## src/rtl/multu_unit.sv

```systemverilog
// rtl/multu_unit.sv - unsigned 32x32 shift-add multiplier with HI/LO result registers
module multu_unit #(
    parameter logic [5:0] MULTU = 6'b011001,
    parameter logic [5:0] MFHI  = 6'b010000,
    parameter logic [5:0] MFLO  = 6'b010010
) (
    input  logic        clk,
    input  logic        reset,
    input  logic [31:0] dataA,
    input  logic [31:0] dataB,
    input  logic [5:0]  Signal,
    input  logic        start,
    output logic [31:0] dataOut,
    output logic        busy,
    output logic        done
);

    typedef enum logic [1:0] {IDLE, BUSY, DONE} state_t;

    state_t      state;
    logic [31:0] multiplicand;
    logic [63:0] product;
    logic [5:0]  iterCount;
    logic [31:0] hiReg;
    logic [31:0] loReg;
    logic [32:0] partialSum;
    logic [63:0] nextProduct;

    // Carry out of the upper-half add is kept and shifted back into bit 63.
    always_comb begin
        partialSum  = {1'b0, product[63:32]} + {1'b0, (product[0] ? multiplicand : 32'h0)};
        nextProduct = {partialSum, product[31:1]};
    end

    always_ff @(posedge clk or posedge reset) begin
        if (reset) begin
            state        <= IDLE;
            multiplicand <= 32'h0;
            product      <= 64'h0;
            iterCount    <= 6'd0;
            hiReg        <= 32'h0;
            loReg        <= 32'h0;
            busy         <= 1'b0;
            done         <= 1'b0;
        end else begin
            done <= 1'b0;
            case (state)
                IDLE: begin
                    if (start && (Signal == MULTU)) begin
                        multiplicand <= dataA;
                        product      <= {32'h0, dataB};
                        iterCount    <= 6'd0;
                        busy         <= 1'b1;
                        state        <= BUSY;
                    end
                end
                BUSY: begin
                    // All 32 iterations are complete once the counter reaches 32.
                    if (iterCount == 6'd32) begin
                        hiReg <= product[63:32];
                        loReg <= product[31:0];
                        busy  <= 1'b0;
                        done  <= 1'b1;
                        state <= DONE;
                    end else begin
                        product   <= nextProduct;
                        iterCount <= iterCount + 6'd1;
                    end
                end
                DONE: begin
                    state <= IDLE;
                end
                default: begin
                    busy  <= 1'b0;
                    state <= IDLE;
                end
            endcase
        end
    end

    always_comb begin
        dataOut = 32'h0;
        if (Signal == MFHI)
            dataOut = hiReg;
        else if (Signal == MFLO)
            dataOut = loReg;
    end

endmodule

```

## config.mk

```make
export PLATFORM = asap7
export DESIGN_NAME = multu_unit
export DESIGN_NICKNAME = d
export VERILOG_FILES = /design/src/rtl/multu_unit.sv
export SDC_FILE = /design/constraint.sdc
export NUM_CORES = 1
export LEC_CHECK = 0
export BUFFER_PORTS_ARGS = -buffer_cell BUFx2_ASAP7_75t_R
export CAP_MARGIN = 15
export CORE_MARGIN = 1
export CORE_UTILIZATION = 50
export CORNER = BC
export DETAILED_ROUTE_END_ITERATION = 8
export GPL_ROUTABILITY_DRIVEN = 0
export GPL_TIMING_DRIVEN = 0
export PLACE_DENSITY = 0.77
export SLEW_MARGIN = 25
export SYNTH_ARGS = -nofsm -noshare
export SYNTH_HDL_FRONTEND = slang
export SYNTH_SLANG_ARGS = --single-unit
```

## constraint.sdc

```tcl
# times in ps, capacitances in fF
create_clock -name clk -period 620 [get_ports clk]
set_clock_uncertainty 15 [all_clocks]
set_input_delay 31 -clock clk [delete_from_list [all_inputs] [get_ports clk]]
set_output_delay 31 -clock clk [all_outputs]
set_load 1 [all_outputs]
```

Yosys cells after proc, flatten, opt, wreduce, memory -nomap -nowiden
Index checks and enable logic that the tools add are counted.

Flip-flop bits (word level): 170. Input port bits: 73. Output and inout bits: 34. Word-level logic and storage cells: 45.

Add/subtract/negate cells: 2. Eq/ne operators: 9. Mux-type cells: 17. Bitwise gates (word level): 1. Reductions and logical operators: 8.

Operator list (number): 64-bit 2-to-1 mux (2); 64-bit one-hot mux with 2 select lines (1); 32-bit 2-to-1 mux (3); 32-bit by 32-bit adder with 33-bit output (1); 6-bit by 5-bit equality test with 1-bit output (second input constant) (3); 6-bit 2-to-1 mux (2); 6-bit one-hot mux with 2 select lines (1); 6-bit by 1-bit adder with 6-bit output (second input constant) (1); 6-bit equality test (second input constant) (1); 2-bit inequality test (second input constant) (3); 2-bit AND reduction (3); 3-bit AND reduction (2); 1-bit 2-to-1 mux (4); 2-bit 2-to-1 mux (2); 2-bit one-hot mux with 2 select lines (1); 1-bit one-hot mux with 3 select lines (1); 2-bit by 1-bit equality test with 1-bit output (second input constant) (1); 2-bit equality test (second input constant) (1); 2-bit logical NOT (1); 2-bit nonzero test (1); 1-bit logical AND (1); 1-bit NOT (1).

Depth between registers and ports, before layout
Gate-level depths: netlist of run 1.

Depth in word-level cells: 4. Depth in mapped cells: 16.

Least setup slack after synthesis of run 1
No wires, ideal clock.

Path kind: register -> register. Start point: reg product[0]. End point: reg product[53]. Library setup time: 15.8 ps. Arrival: 404.8 ps. Data required time: 589.2 ps. Path slack: 184.4 ps. Stages on the path, launching flop included: 17. Clock period less this slack: 435.6 ps. Cells stage by stage: DFFASRHQNx1 -> BUFx12f -> BUFx12f -> BUFx3 -> BUFx3 -> BUFx2 -> OR3x1 -> INVx1 -> FAx1 -> AOI221x1 -> AO221x1 -> AO32x1 -> AO211x2 -> AND4x2 -> AO221x1 -> XNOR2x2 -> OAI22x1.

Longest elaborated chain between the ends: 4.

RTL lines: from (decl) (line 22) `logic [63:0] product;`; from (signal assigned) (line 51) `product <= {32'h0, dataB};`; from (signal assigned) (line 66) `product <= nextProduct;`; 32-bit 2-to-1 mux (line 31) `partialSum = {1'b0, product[63:32]} + {1'b0, (product[0] ? multiplicand : 32'h0)};`; 32-bit by 32-bit adder with 33-bit output (line 31); 64-bit 2-to-1 mux (line 59) `if (iterCount == 6'd32) begin`; 64-bit one-hot mux with 2 select lines (line 47) `case (state)`.

Every way passes these cells. The select of a mux whose other input is x is not followed. A chain may end at the register's enable or synchronous reset.

Worst setup path after layout of run 1
Ends and elaborated chain as after synthesis.

==> results of run 1 <==
## repair_timing
action / 4_1_cts / 5_1_grt
hold buffers: 213 / 8
gates resized for setup: 0 / 0
setup buffers: 0 / 0
hold endpoints to repair: 105 / 8
## sequential cells by signal, indices dropped and copies added, names as in the netlist
register and cells:
product 64, hiReg 32, loReg 32, multiplicand 32, iterCount 6, state 2
busy 1, done 1
## power breakdown
part	leakage (nW)	internal, mW	total (mW)	switching (mW)
registers	20.6	0.359	0.382	0.0231
clock network	4.64	0.195	0.366	0.171
logic	95.5	0.134	0.260	0.126
total	121	0.688	1.01	0.320
## metal layers
metal	vias to the layer above	GRT usage, %	share of wire, %
M5	0	2.19	2.6
M1	4594	-	-
M7	-	0	0
M6	0	0	0
M3	745	23.7	51
M4	100	2.18	9.6
M2	6847	26.3	37
## worst register-to-register path, stage by stage, from the launching register on
cell         delay (ps)
DFFASRHQNx1          48
BUFx12f              20
BUFx12f              17
BUFx3                25
BUFx3                29
BUFx2                32
OR3x1                29
INVx1                12
FAx1                 32
AOI221x1             17
AO221x1              28
AO32x1               27
AO211x2              27
AND4x2               35
AO221x1              34
XNOR2x2              29
OAI22x1              10
## placed cells by master, fill, tap and decap left out, drive strengths merged, types with 3 or more instances in the layout
| cell | n |
|---|---|
| XNOR2 | 42 |
| BUF | 429 |
| OR3 | 17 |
| OAI21 | 10 |
| AOI21 | 38 |
| INV | 122 |
| AOI211 | 4 |
| OAI22 | 14 |
| OA211 | 39 |
| NOR2 | 85 |
| AO21 | 38 |
| NAND3 | 7 |
| AND2 | 58 |
| AND4 | 14 |
| NAND2 | 113 |
| OR4 | 3 |
| AO31 | 10 |
| MAJ | 21 |
| OA21 | 73 |
| AO22 | 11 |
| OR2 | 20 |
| AO221 | 41 |
| XOR2 | 17 |
| AND3 | 26 |
| TIEHI | 170 |
| AO32 | 18 |
| DFFASRHQN | 170 |
## worst min path at each step
stage / end / depth (start not counted)
4_1_cts: multiplicand[17] / 5
5_1_grt: multiplicand[24] / 5
3_3_place_gp: loReg[4] / 1
3_5_place_dp: busy / 1
2_1_floorplan: multiplicand[12] / 1
6_report: multiplicand[20] / 5
## cell families after synthesis
kind of cell / Yosys count / synth area share, %
AOI/OAI and AO/OA: 304 / 23.6
adders and majority gates: 22 / 1.89
DFF: 170 / 41.0
xor gates and xnor gates: 59 / 6.05
and+or+nand+nor: 348 / 20.3
other: 1 / 0.0279
buffers and inverters: 190 / 7.15
## layout make-up
type	instances	area (um^2)
fill	1612	111
multi-input combinational	733	81.3
sequential	170	64.4
timing repair buffer	331	25.1
tie	170	7.44
buffer	77	6.27
inverter	113	4.99
clock buffer	21	4.08
tap	130	3.79
clock inverter	11	1.44
==> results.cfg, run 1 <==
[setup_path]
crit_start = product[0]
rr_endpoint = product[53]
crit_arrival_ps = 514
path_depth = 16
crit_fanout = 10
r2r_start = product[0]
endpoint_kind = flip-flop
path_cells = BUFx12f, BUFx12f, BUFx3, BUFx3, BUFx2, OR3x1, INVx1, FAx1, AOI221x1, AO221x1, AO32x1, AO211x2, AND4x2, AO221x1, XNOR2x2, OAI22x1
endpoint = product[53]
rrSetupSlack_ps = 139
crit_required_ps = 653
ff2ff_path_depth = 16
cpMaxStageDelayCell = DFFASRHQNx1
path_class = flip-flop to flip-flop
cpPeakStageDelay_ps = 48
path_buf_inv = 6
cp_top_family = compound AO/OA/AOI/OAI gates
start_kind = flip-flop

[floorplanning]
die_area_um2 = 389
fp-row-count = 65
initial_core_util_pct = 50.7
core_um2 = 310
die_w_um = 19.7
die_h_um = 19.7
io_pins = 107

[status]
outcome = complete, no violations

[sta]
clock.fmax_ghz = 2.08
rsz0062_at_grt = no
setup_violations = 0
setup_tns_ps = 0
setup_slack_ps = 139
whs_ps = 1.42
tightest_slew_ps = 98.2
post-route-period-util_pct = 77.5
slew_violations = 0
hold_viol = 0
slew_headroom_pct = 69.3
period_needed_ps = 481

[logic_synthesis]
synth_seq_cells = 170
synthArstFlopShare_pct = 100
synth_flop_cell = DFFASRHQNx1
avgSynthCellArea_um2 = 0.144
yosys.area.top_type = DFFASRHQNx1
synthTopCellsByCount = DFFASRHQNx1, NAND2x1, INVx1, NOR2x1, OA21x2
yosysMostFrequentCell = DFFASRHQNx1
synth_warnings = 1
ys_seq_area_share_pct = 41.0
synthCells = 1094
synth_top_area_share_pct = 41.0
yosys-top-cells-area = DFFASRHQNx1, NAND2x1, OA21x2
synth_cell_types = 46
syn_area_um2 = 157

[drt]
ant_nets = 0
wl_m2_um = 1320
first_iter_violations = 284
drc_errors = 0
vias_per_cell = 7.00
detailroute.via_count = 12300
dr_wl_m4_um = 344
dr_wl_m3_um = 1830
wire_per_inst_um = 2.04
wl_um = 3580
first_pass_iters = 4

[clock_tree]
cts_tree = done
cts_buffers = 17
clockBufferDepth = 2
clock-sinks = 170
clkTransAtPathRegs_ps = 14
h-tree-depth = 4
cts_root_buf = BUFx4
insertion_delay_ps = 66

[layout]
diodes = 0
design_area_um2 = 199
finalNonFillerCells = 1756
drive_gt1_share_pct = 45.0
nets = 1687
post-route-util_pct = 64.2
syn_to_final_growth_pct = 26.7

[placement]
placement.cell_area_um2 = 177
place.port_buffers = 106
dp_hpwl_um = 2620
place_ws_ps = 147
numPlacedInstances = 1503

[global_routing]
grt_usage_pct = 11.2
grt-ovfl-total = 0
grt_max_degree = 48
grt_pass1_wl_um = 5580
first_global_vias = 11400

[hold_path]
hold_class = input port to flip-flop
hold_path.startpoint = dataA[20]

[power]
finalPower_mw = 1.01
peakVddDrop_v = 0.00204
p_leak_nw = 121
power_density_nw_per_um2 = 5070

[job]
drv_cap = 0
No activity file was read; power rests on OpenSTA's default activity.
==> inputs of run 2 (changes only) <==
Settings changed: PLACE_DENSITY 0.77 to 0.79.
Clock period 620 ps to 390 ps, I/O delays scaled along.
==> run 2 against run 1 <==
Against the previous run: register-to-register slack got worse by 130 ps; largest cell class unchanged; critical endpoint unchanged; highest routed layer unchanged; non-clock buffer count up 66; sequential cell count did not move; die area is the same.
==> results.cfg, run 2 (synthesis results as in run 1) <==
[status]
outcome = complete, no violations

[sta]
clock.fmax_ghz = 2.63
slew_headroom_pct = 77.9
setup_slack_ps = 9.37
period_needed_ps = 381
slew_violations = 0
setup_tns_ps = 0
post-route-period-util_pct = 97.6
hold_viol = 0
rsz0062_at_grt = no
whs_ps = 1.70
setup_violations = 0
tightest_slew_ps = 70.7

[floorplanning]
die_w_um = 19.7
initial_core_util_pct = 50.7
die_area_um2 = 389
fp-row-count = 65
die_h_um = 19.7
io_pins = 107
core_um2 = 310

[clock_tree]
h-tree-depth = 4
cts_buffers = 17
clockBufferDepth = 2
cts_root_buf = BUFx4
cts_tree = done
post_cts_resized = 0
clkTransAtPathRegs_ps = 14
insertion_delay_ps = 65
clock-sinks = 170

[power]
peakVddDrop_v = 0.00406
p_leak_nw = 125
power_density_nw_per_um2 = 8010

[setup_path]
endpoint_kind = flip-flop
path_class = flip-flop to flip-flop
start_kind = flip-flop
ff2ff_path_depth = 13
endpoint = product[53]
rrSetupSlack_ps = 9
crit_start = product[0]
rr_endpoint = product[53]
crit_arrival_ps = 413
crit_required_ps = 422
crit_fanout = 15
r2r_start = product[0]

[drt]
first_iter_violations = 362
vias_per_cell = 6.98
first_pass_iters = 4
detailroute.via_count = 12700
drc_errors = 0
wire_per_inst_um = 2.03
wl_um = 3700
ant_nets = 0

[placement]
dp_hpwl_um = 2630
place_ws_ps = -47.1
numPlacedInstances = 1503
place.port_buffers = 106

[layout]
diodes = 0
nFillCells = 1604
max_flop_register = product
regArea_um2 = 64.4
finalNonFillerCells = 1822
syn_to_final_growth_pct = 30.0
nets = 1753
drive_gt1_share_pct = 47.2
largest_register_ffs = 64
layout_common_cells = BUFx2, DFFASRHQNx1, TIEHIx1
final_common_cell = BUFx2
multiInputGateArea_um2 = 81.3

[global_routing]
grt-ovfl-total = 0
grt_pass1_wl_um = 5850
first_global_vias = 11900
grt_usage_pct = 11.7
grt_max_degree = 43

[hold_path]
hold_class = input port to flip-flop

[job]
drv_cap = 0
## run 2: cell types whose count changed in the layout (fill, tap and decap cells not counted), moves of 2 or more
cell and delta:
BUFx2 +59, INVx3 -2, INVx5 +2, BUFx3 +4
## run 2: area by class of cell
cell class                      count  area share (%)
Buffer                             74            2.94
Clock buffer                       20            1.96
Clock inverter                     12           0.893
Inverter                          113            2.44
Multi-Input combinational cell    733            39.8
Sequential cell                   170            31.6
Tap cell                          130            1.86
Tie cell                          170            3.64
Timing Repair Buffer              400            14.9
## run 2: how the worst min path moves through the flow
stage	cells after the start	slack [ps]	endpoint	start
floorplan	1	9	multiplicand[12]	dataA[12]
global placement	2	21	multiplicand[7]	dataA[7]
detailed placement	2	15	product[52]	reset
CTS	6	0.1	multiplicand[23]	dataA[23]
global route	6	0.3	multiplicand[22]	dataA[22]
finish	6	2	multiplicand[24]	dataA[24]
## run 2: what timing repair did
item / 4_1_cts / 5_1_grt
endpoints found under the setup margin: 12 / 2
setup buffers: 5 / 2
pin swaps: 7 / 1
hold buffers: 277 / 5
cloned: 0 / 1
endpoints found under the hold margin: 160 / 5
## run 2: report_power, final
part / internal [mW] / total (mW) / switching [mW]
registers: 0.571 / 0.608 / 0.0371
logic: 0.226 / 0.433 / 0.206
clock network: 0.312 / 0.594 / 0.283
## run 2: stage by stage
| step | instance area, um^2 | power [mW] | util, % |
|---|---|---|---|
| 3_5_place_dp | 178 | 0.990 | 57.4 |
| 5_1_grt | 204 | 1.67 | 65.9 |
| 6_report | 204 | 1.63 | 65.9 |
| 3_3_place_gp | 176 | 0.995 | 56.9 |
| 2_1_floorplan | 165 | 0.941 | - |
| 4_1_cts | 203 | 1.63 | 65.7 |
## run 2: per-layer routing
layer	routed length (um)	vias to the layer above	track usage (%)
M5	94	0	2.20
M3	1920	865	25.1
M2	1300	7033	26.9
M4	390	102	2.41
M7	0	-	0
M6	0	0	0
M1	-	4723	-
## run 2: critical path, cell delays in order, from the launching register on
cell,delay [ps]
DFFASRHQNx1,46
BUFx12,27
BUFx12f,18
OR3x1,23
INVx1,11
FAx1,30
AOI221x1,15
AO221x1,26
AO32x1,24
AO211x2,26
AND4x2,31
AO221x1,31
XNOR2x2,28
OAI22x1,10
==> inputs of run 3 (changes only) <==
Clock period 390 ps to 320 ps, I/O delays scaled along.
==> run 3 against run 2 <==
Against the previous run: die area did not move; critical endpoint unchanged; power rose by 24%; critical path depth did not move; highest routed layer unchanged; combinational power rose by 28%; the run now ends with setup timing unresolved; sequential cell count did not move; final cell count rose by 2.2%.
==> results.cfg, run 3 (synthesis results as in run 1) <==
[drt]
wire_per_inst_um = 2.05
wl_m2_um = 1300
first_pass_iters = 4
vias_per_cell = 6.93
first_iter_violations = 276
wl_um = 3810
routed.top_layer = M5
drc_errors = 0
dr_wl_m4_um = 432
detailroute.via_count = 12900
ant_nets = 0
dr_wl_m3_um = 2000

[clock_tree]
cts_root_buf = BUFx4
cts_tree = done
clock-sinks = 170
insertion_delay_ps = 67
clkTransAtPathRegs_ps = 15
h-tree-depth = 4
clockBufferDepth = 2
cts_buffers = 17

[layout]
final_common_cell = BUFx2
max_flop_register = product
regArea_um2 = 64.4
nets = 1793
syn_to_final_growth_pct = 32.8
largest_register_ffs = 64
finalNonFillerCells = 1862
diodes = 0
layout_common_cells = BUFx2, DFFASRHQNx1, TIEHIx1
drive_gt1_share_pct = 48.8
post-route-util_pct = 67.3
nFillCells = 1535
multiInputGateArea_um2 = 81.5

[sta]
post-route-period-util_pct = 112
setup_slack_ps = -38.8
hold_viol = 0
tightest_slew_ps = 148
clock.fmax_ghz = 2.79
period_needed_ps = 359
slew_headroom_pct = 53.7
rsz0062_at_grt = yes
slew_violations = 0
setup_violations = 19

[floorplanning]
core_um2 = 310
die_h_um = 19.7
die_w_um = 19.7
io_pins = 107
fp-row-count = 65
die_area_um2 = 389
initial_core_util_pct = 50.7

[setup_path]
rrSetupSlack_ps = -39
start_kind = flip-flop
crit_required_ps = 355
endpoint_kind = flip-flop
cpMaxStageDelayCell = DFFASRHQNx1
cpPeakStageDelay_ps = 46
path_cells = BUFx12, OR3x1, INVx1, FAx1, BUFx3, OAI21x1, AO221x1, AO32x1, AO211x2, AND4x2, AO221x2, XNOR2x2, OAI22x1
path_class = flip-flop to flip-flop
cp_top_family = compound AO/OA/AOI/OAI gates
crit_fanout = 4
path_buf_inv = 3
crit_arrival_ps = 394

[placement]
place.port_buffers = 106
numPlacedInstances = 1501
dp_hpwl_um = 2600

[status]
failed_checks = setup timing
outcome = finished, violations left

[global_routing]
grt_usage_pct = 12.1
grt_pass1_wl_um = 5990
grt-ovfl-total = 0
first_global_vias = 12000
grt_max_degree = 68

[power]
finalPower_mw = 2.03
p_leak_nw = 129
peakVddDrop_v = 0.00539
power_density_nw_per_um2 = 9760

[hold_path]
hold_class = input port to flip-flop

[job]
drv_cap = 0
-- run 3: cell count changes in the layout (fill, tap and decap cells not counted), moves of 2 or more --
| cell | delta |
|---|---|
| INVx5 | -3 |
| CKINVDCx5p33 | +3 |
| BUFx3 | +28 |
| NOR2x1 | -3 |
| BUFx16f | -2 |
| BUFx6f | +3 |
| AO22x2 | +2 |
| BUFx2 | +10 |
| NOR2x2 | +3 |
| AO22x1 | -2 |
-- run 3: cell type report --
type                    count  share of cell area (%)
flip-flops and latches    170                    30.9
clock buffers              19                    1.84
plain buffers              73                    2.76
multi-input cells         733                    39.1
repair buffers            441                    16.1
clock inverters            13                    1.46
inverters                 113                    2.41
tie cells                 170                    3.57
well taps                 130                    1.82
-- run 3: what timing repair did --
item	in CTS	in global routing
gates cloned	2	0
hold endpoints to repair	167	1
pin swaps	18	32
endpoints found under the setup margin	14	21
gates resized for setup	8	10
hold buffers	293	1
setup buffers	12	25
-- run 3: layer usage --
layer / vias up / global-route usage (%)
M3: 886 / 26.2
M2: 7109 / 27.3
M1: 4803 / -
M4: 101 / 2.75
M5: 0 / 2.09
M7: - / 0
M6: 0 / 0
-- run 3: metrics by stage --
| stage | setup slack [ps] | TNS [ps] | hold WS (ps) | cell area (um^2) |
|---|---|---|---|---|
| finish | -38.8 | -416 | 3.25 | 209 |
| global route | -45.8 | -527 | 1.72 | 209 |
| CTS | -38.1 | -341 | 1.64 | 206 |
| detailed placement | -118 | -1187 | 17.4 | 177 |
| global placement | -116 | -1153 | 17.4 | 176 |
| floorplan | -87.8 | -805 | 5.88 | 165 |
-- run 3: power by group --
group	internal, mW	total (mW)	leakage [nW]	switching [mW]
registers	0.696	0.741	20.6	0.0455
clock network	0.374	0.740	4.86	0.366
logic	0.295	0.554	103	0.259
-- run 3: tightest hold or removal path, stage by stage --
cell,delay [ps]
BUFx2,10
BUFx2,12
BUFx2,12
NOR2x1,6
BUFx2,12
AO221x1,12
BUFx2,12
INVx1,5
-- run 3: path summary, 6_finish.rpt --
path	start	to	depth (start not counted)
max in group asynchronous	reset	loReg[7]	9
min	dataB[3]	product[3]	8
max	product[0]	product[53]	13
max reg2reg	product[0]	product[53]	13
min in group asynchronous	reset	product[54]	8
min reg2reg	loReg[27]	loReg[27]	1
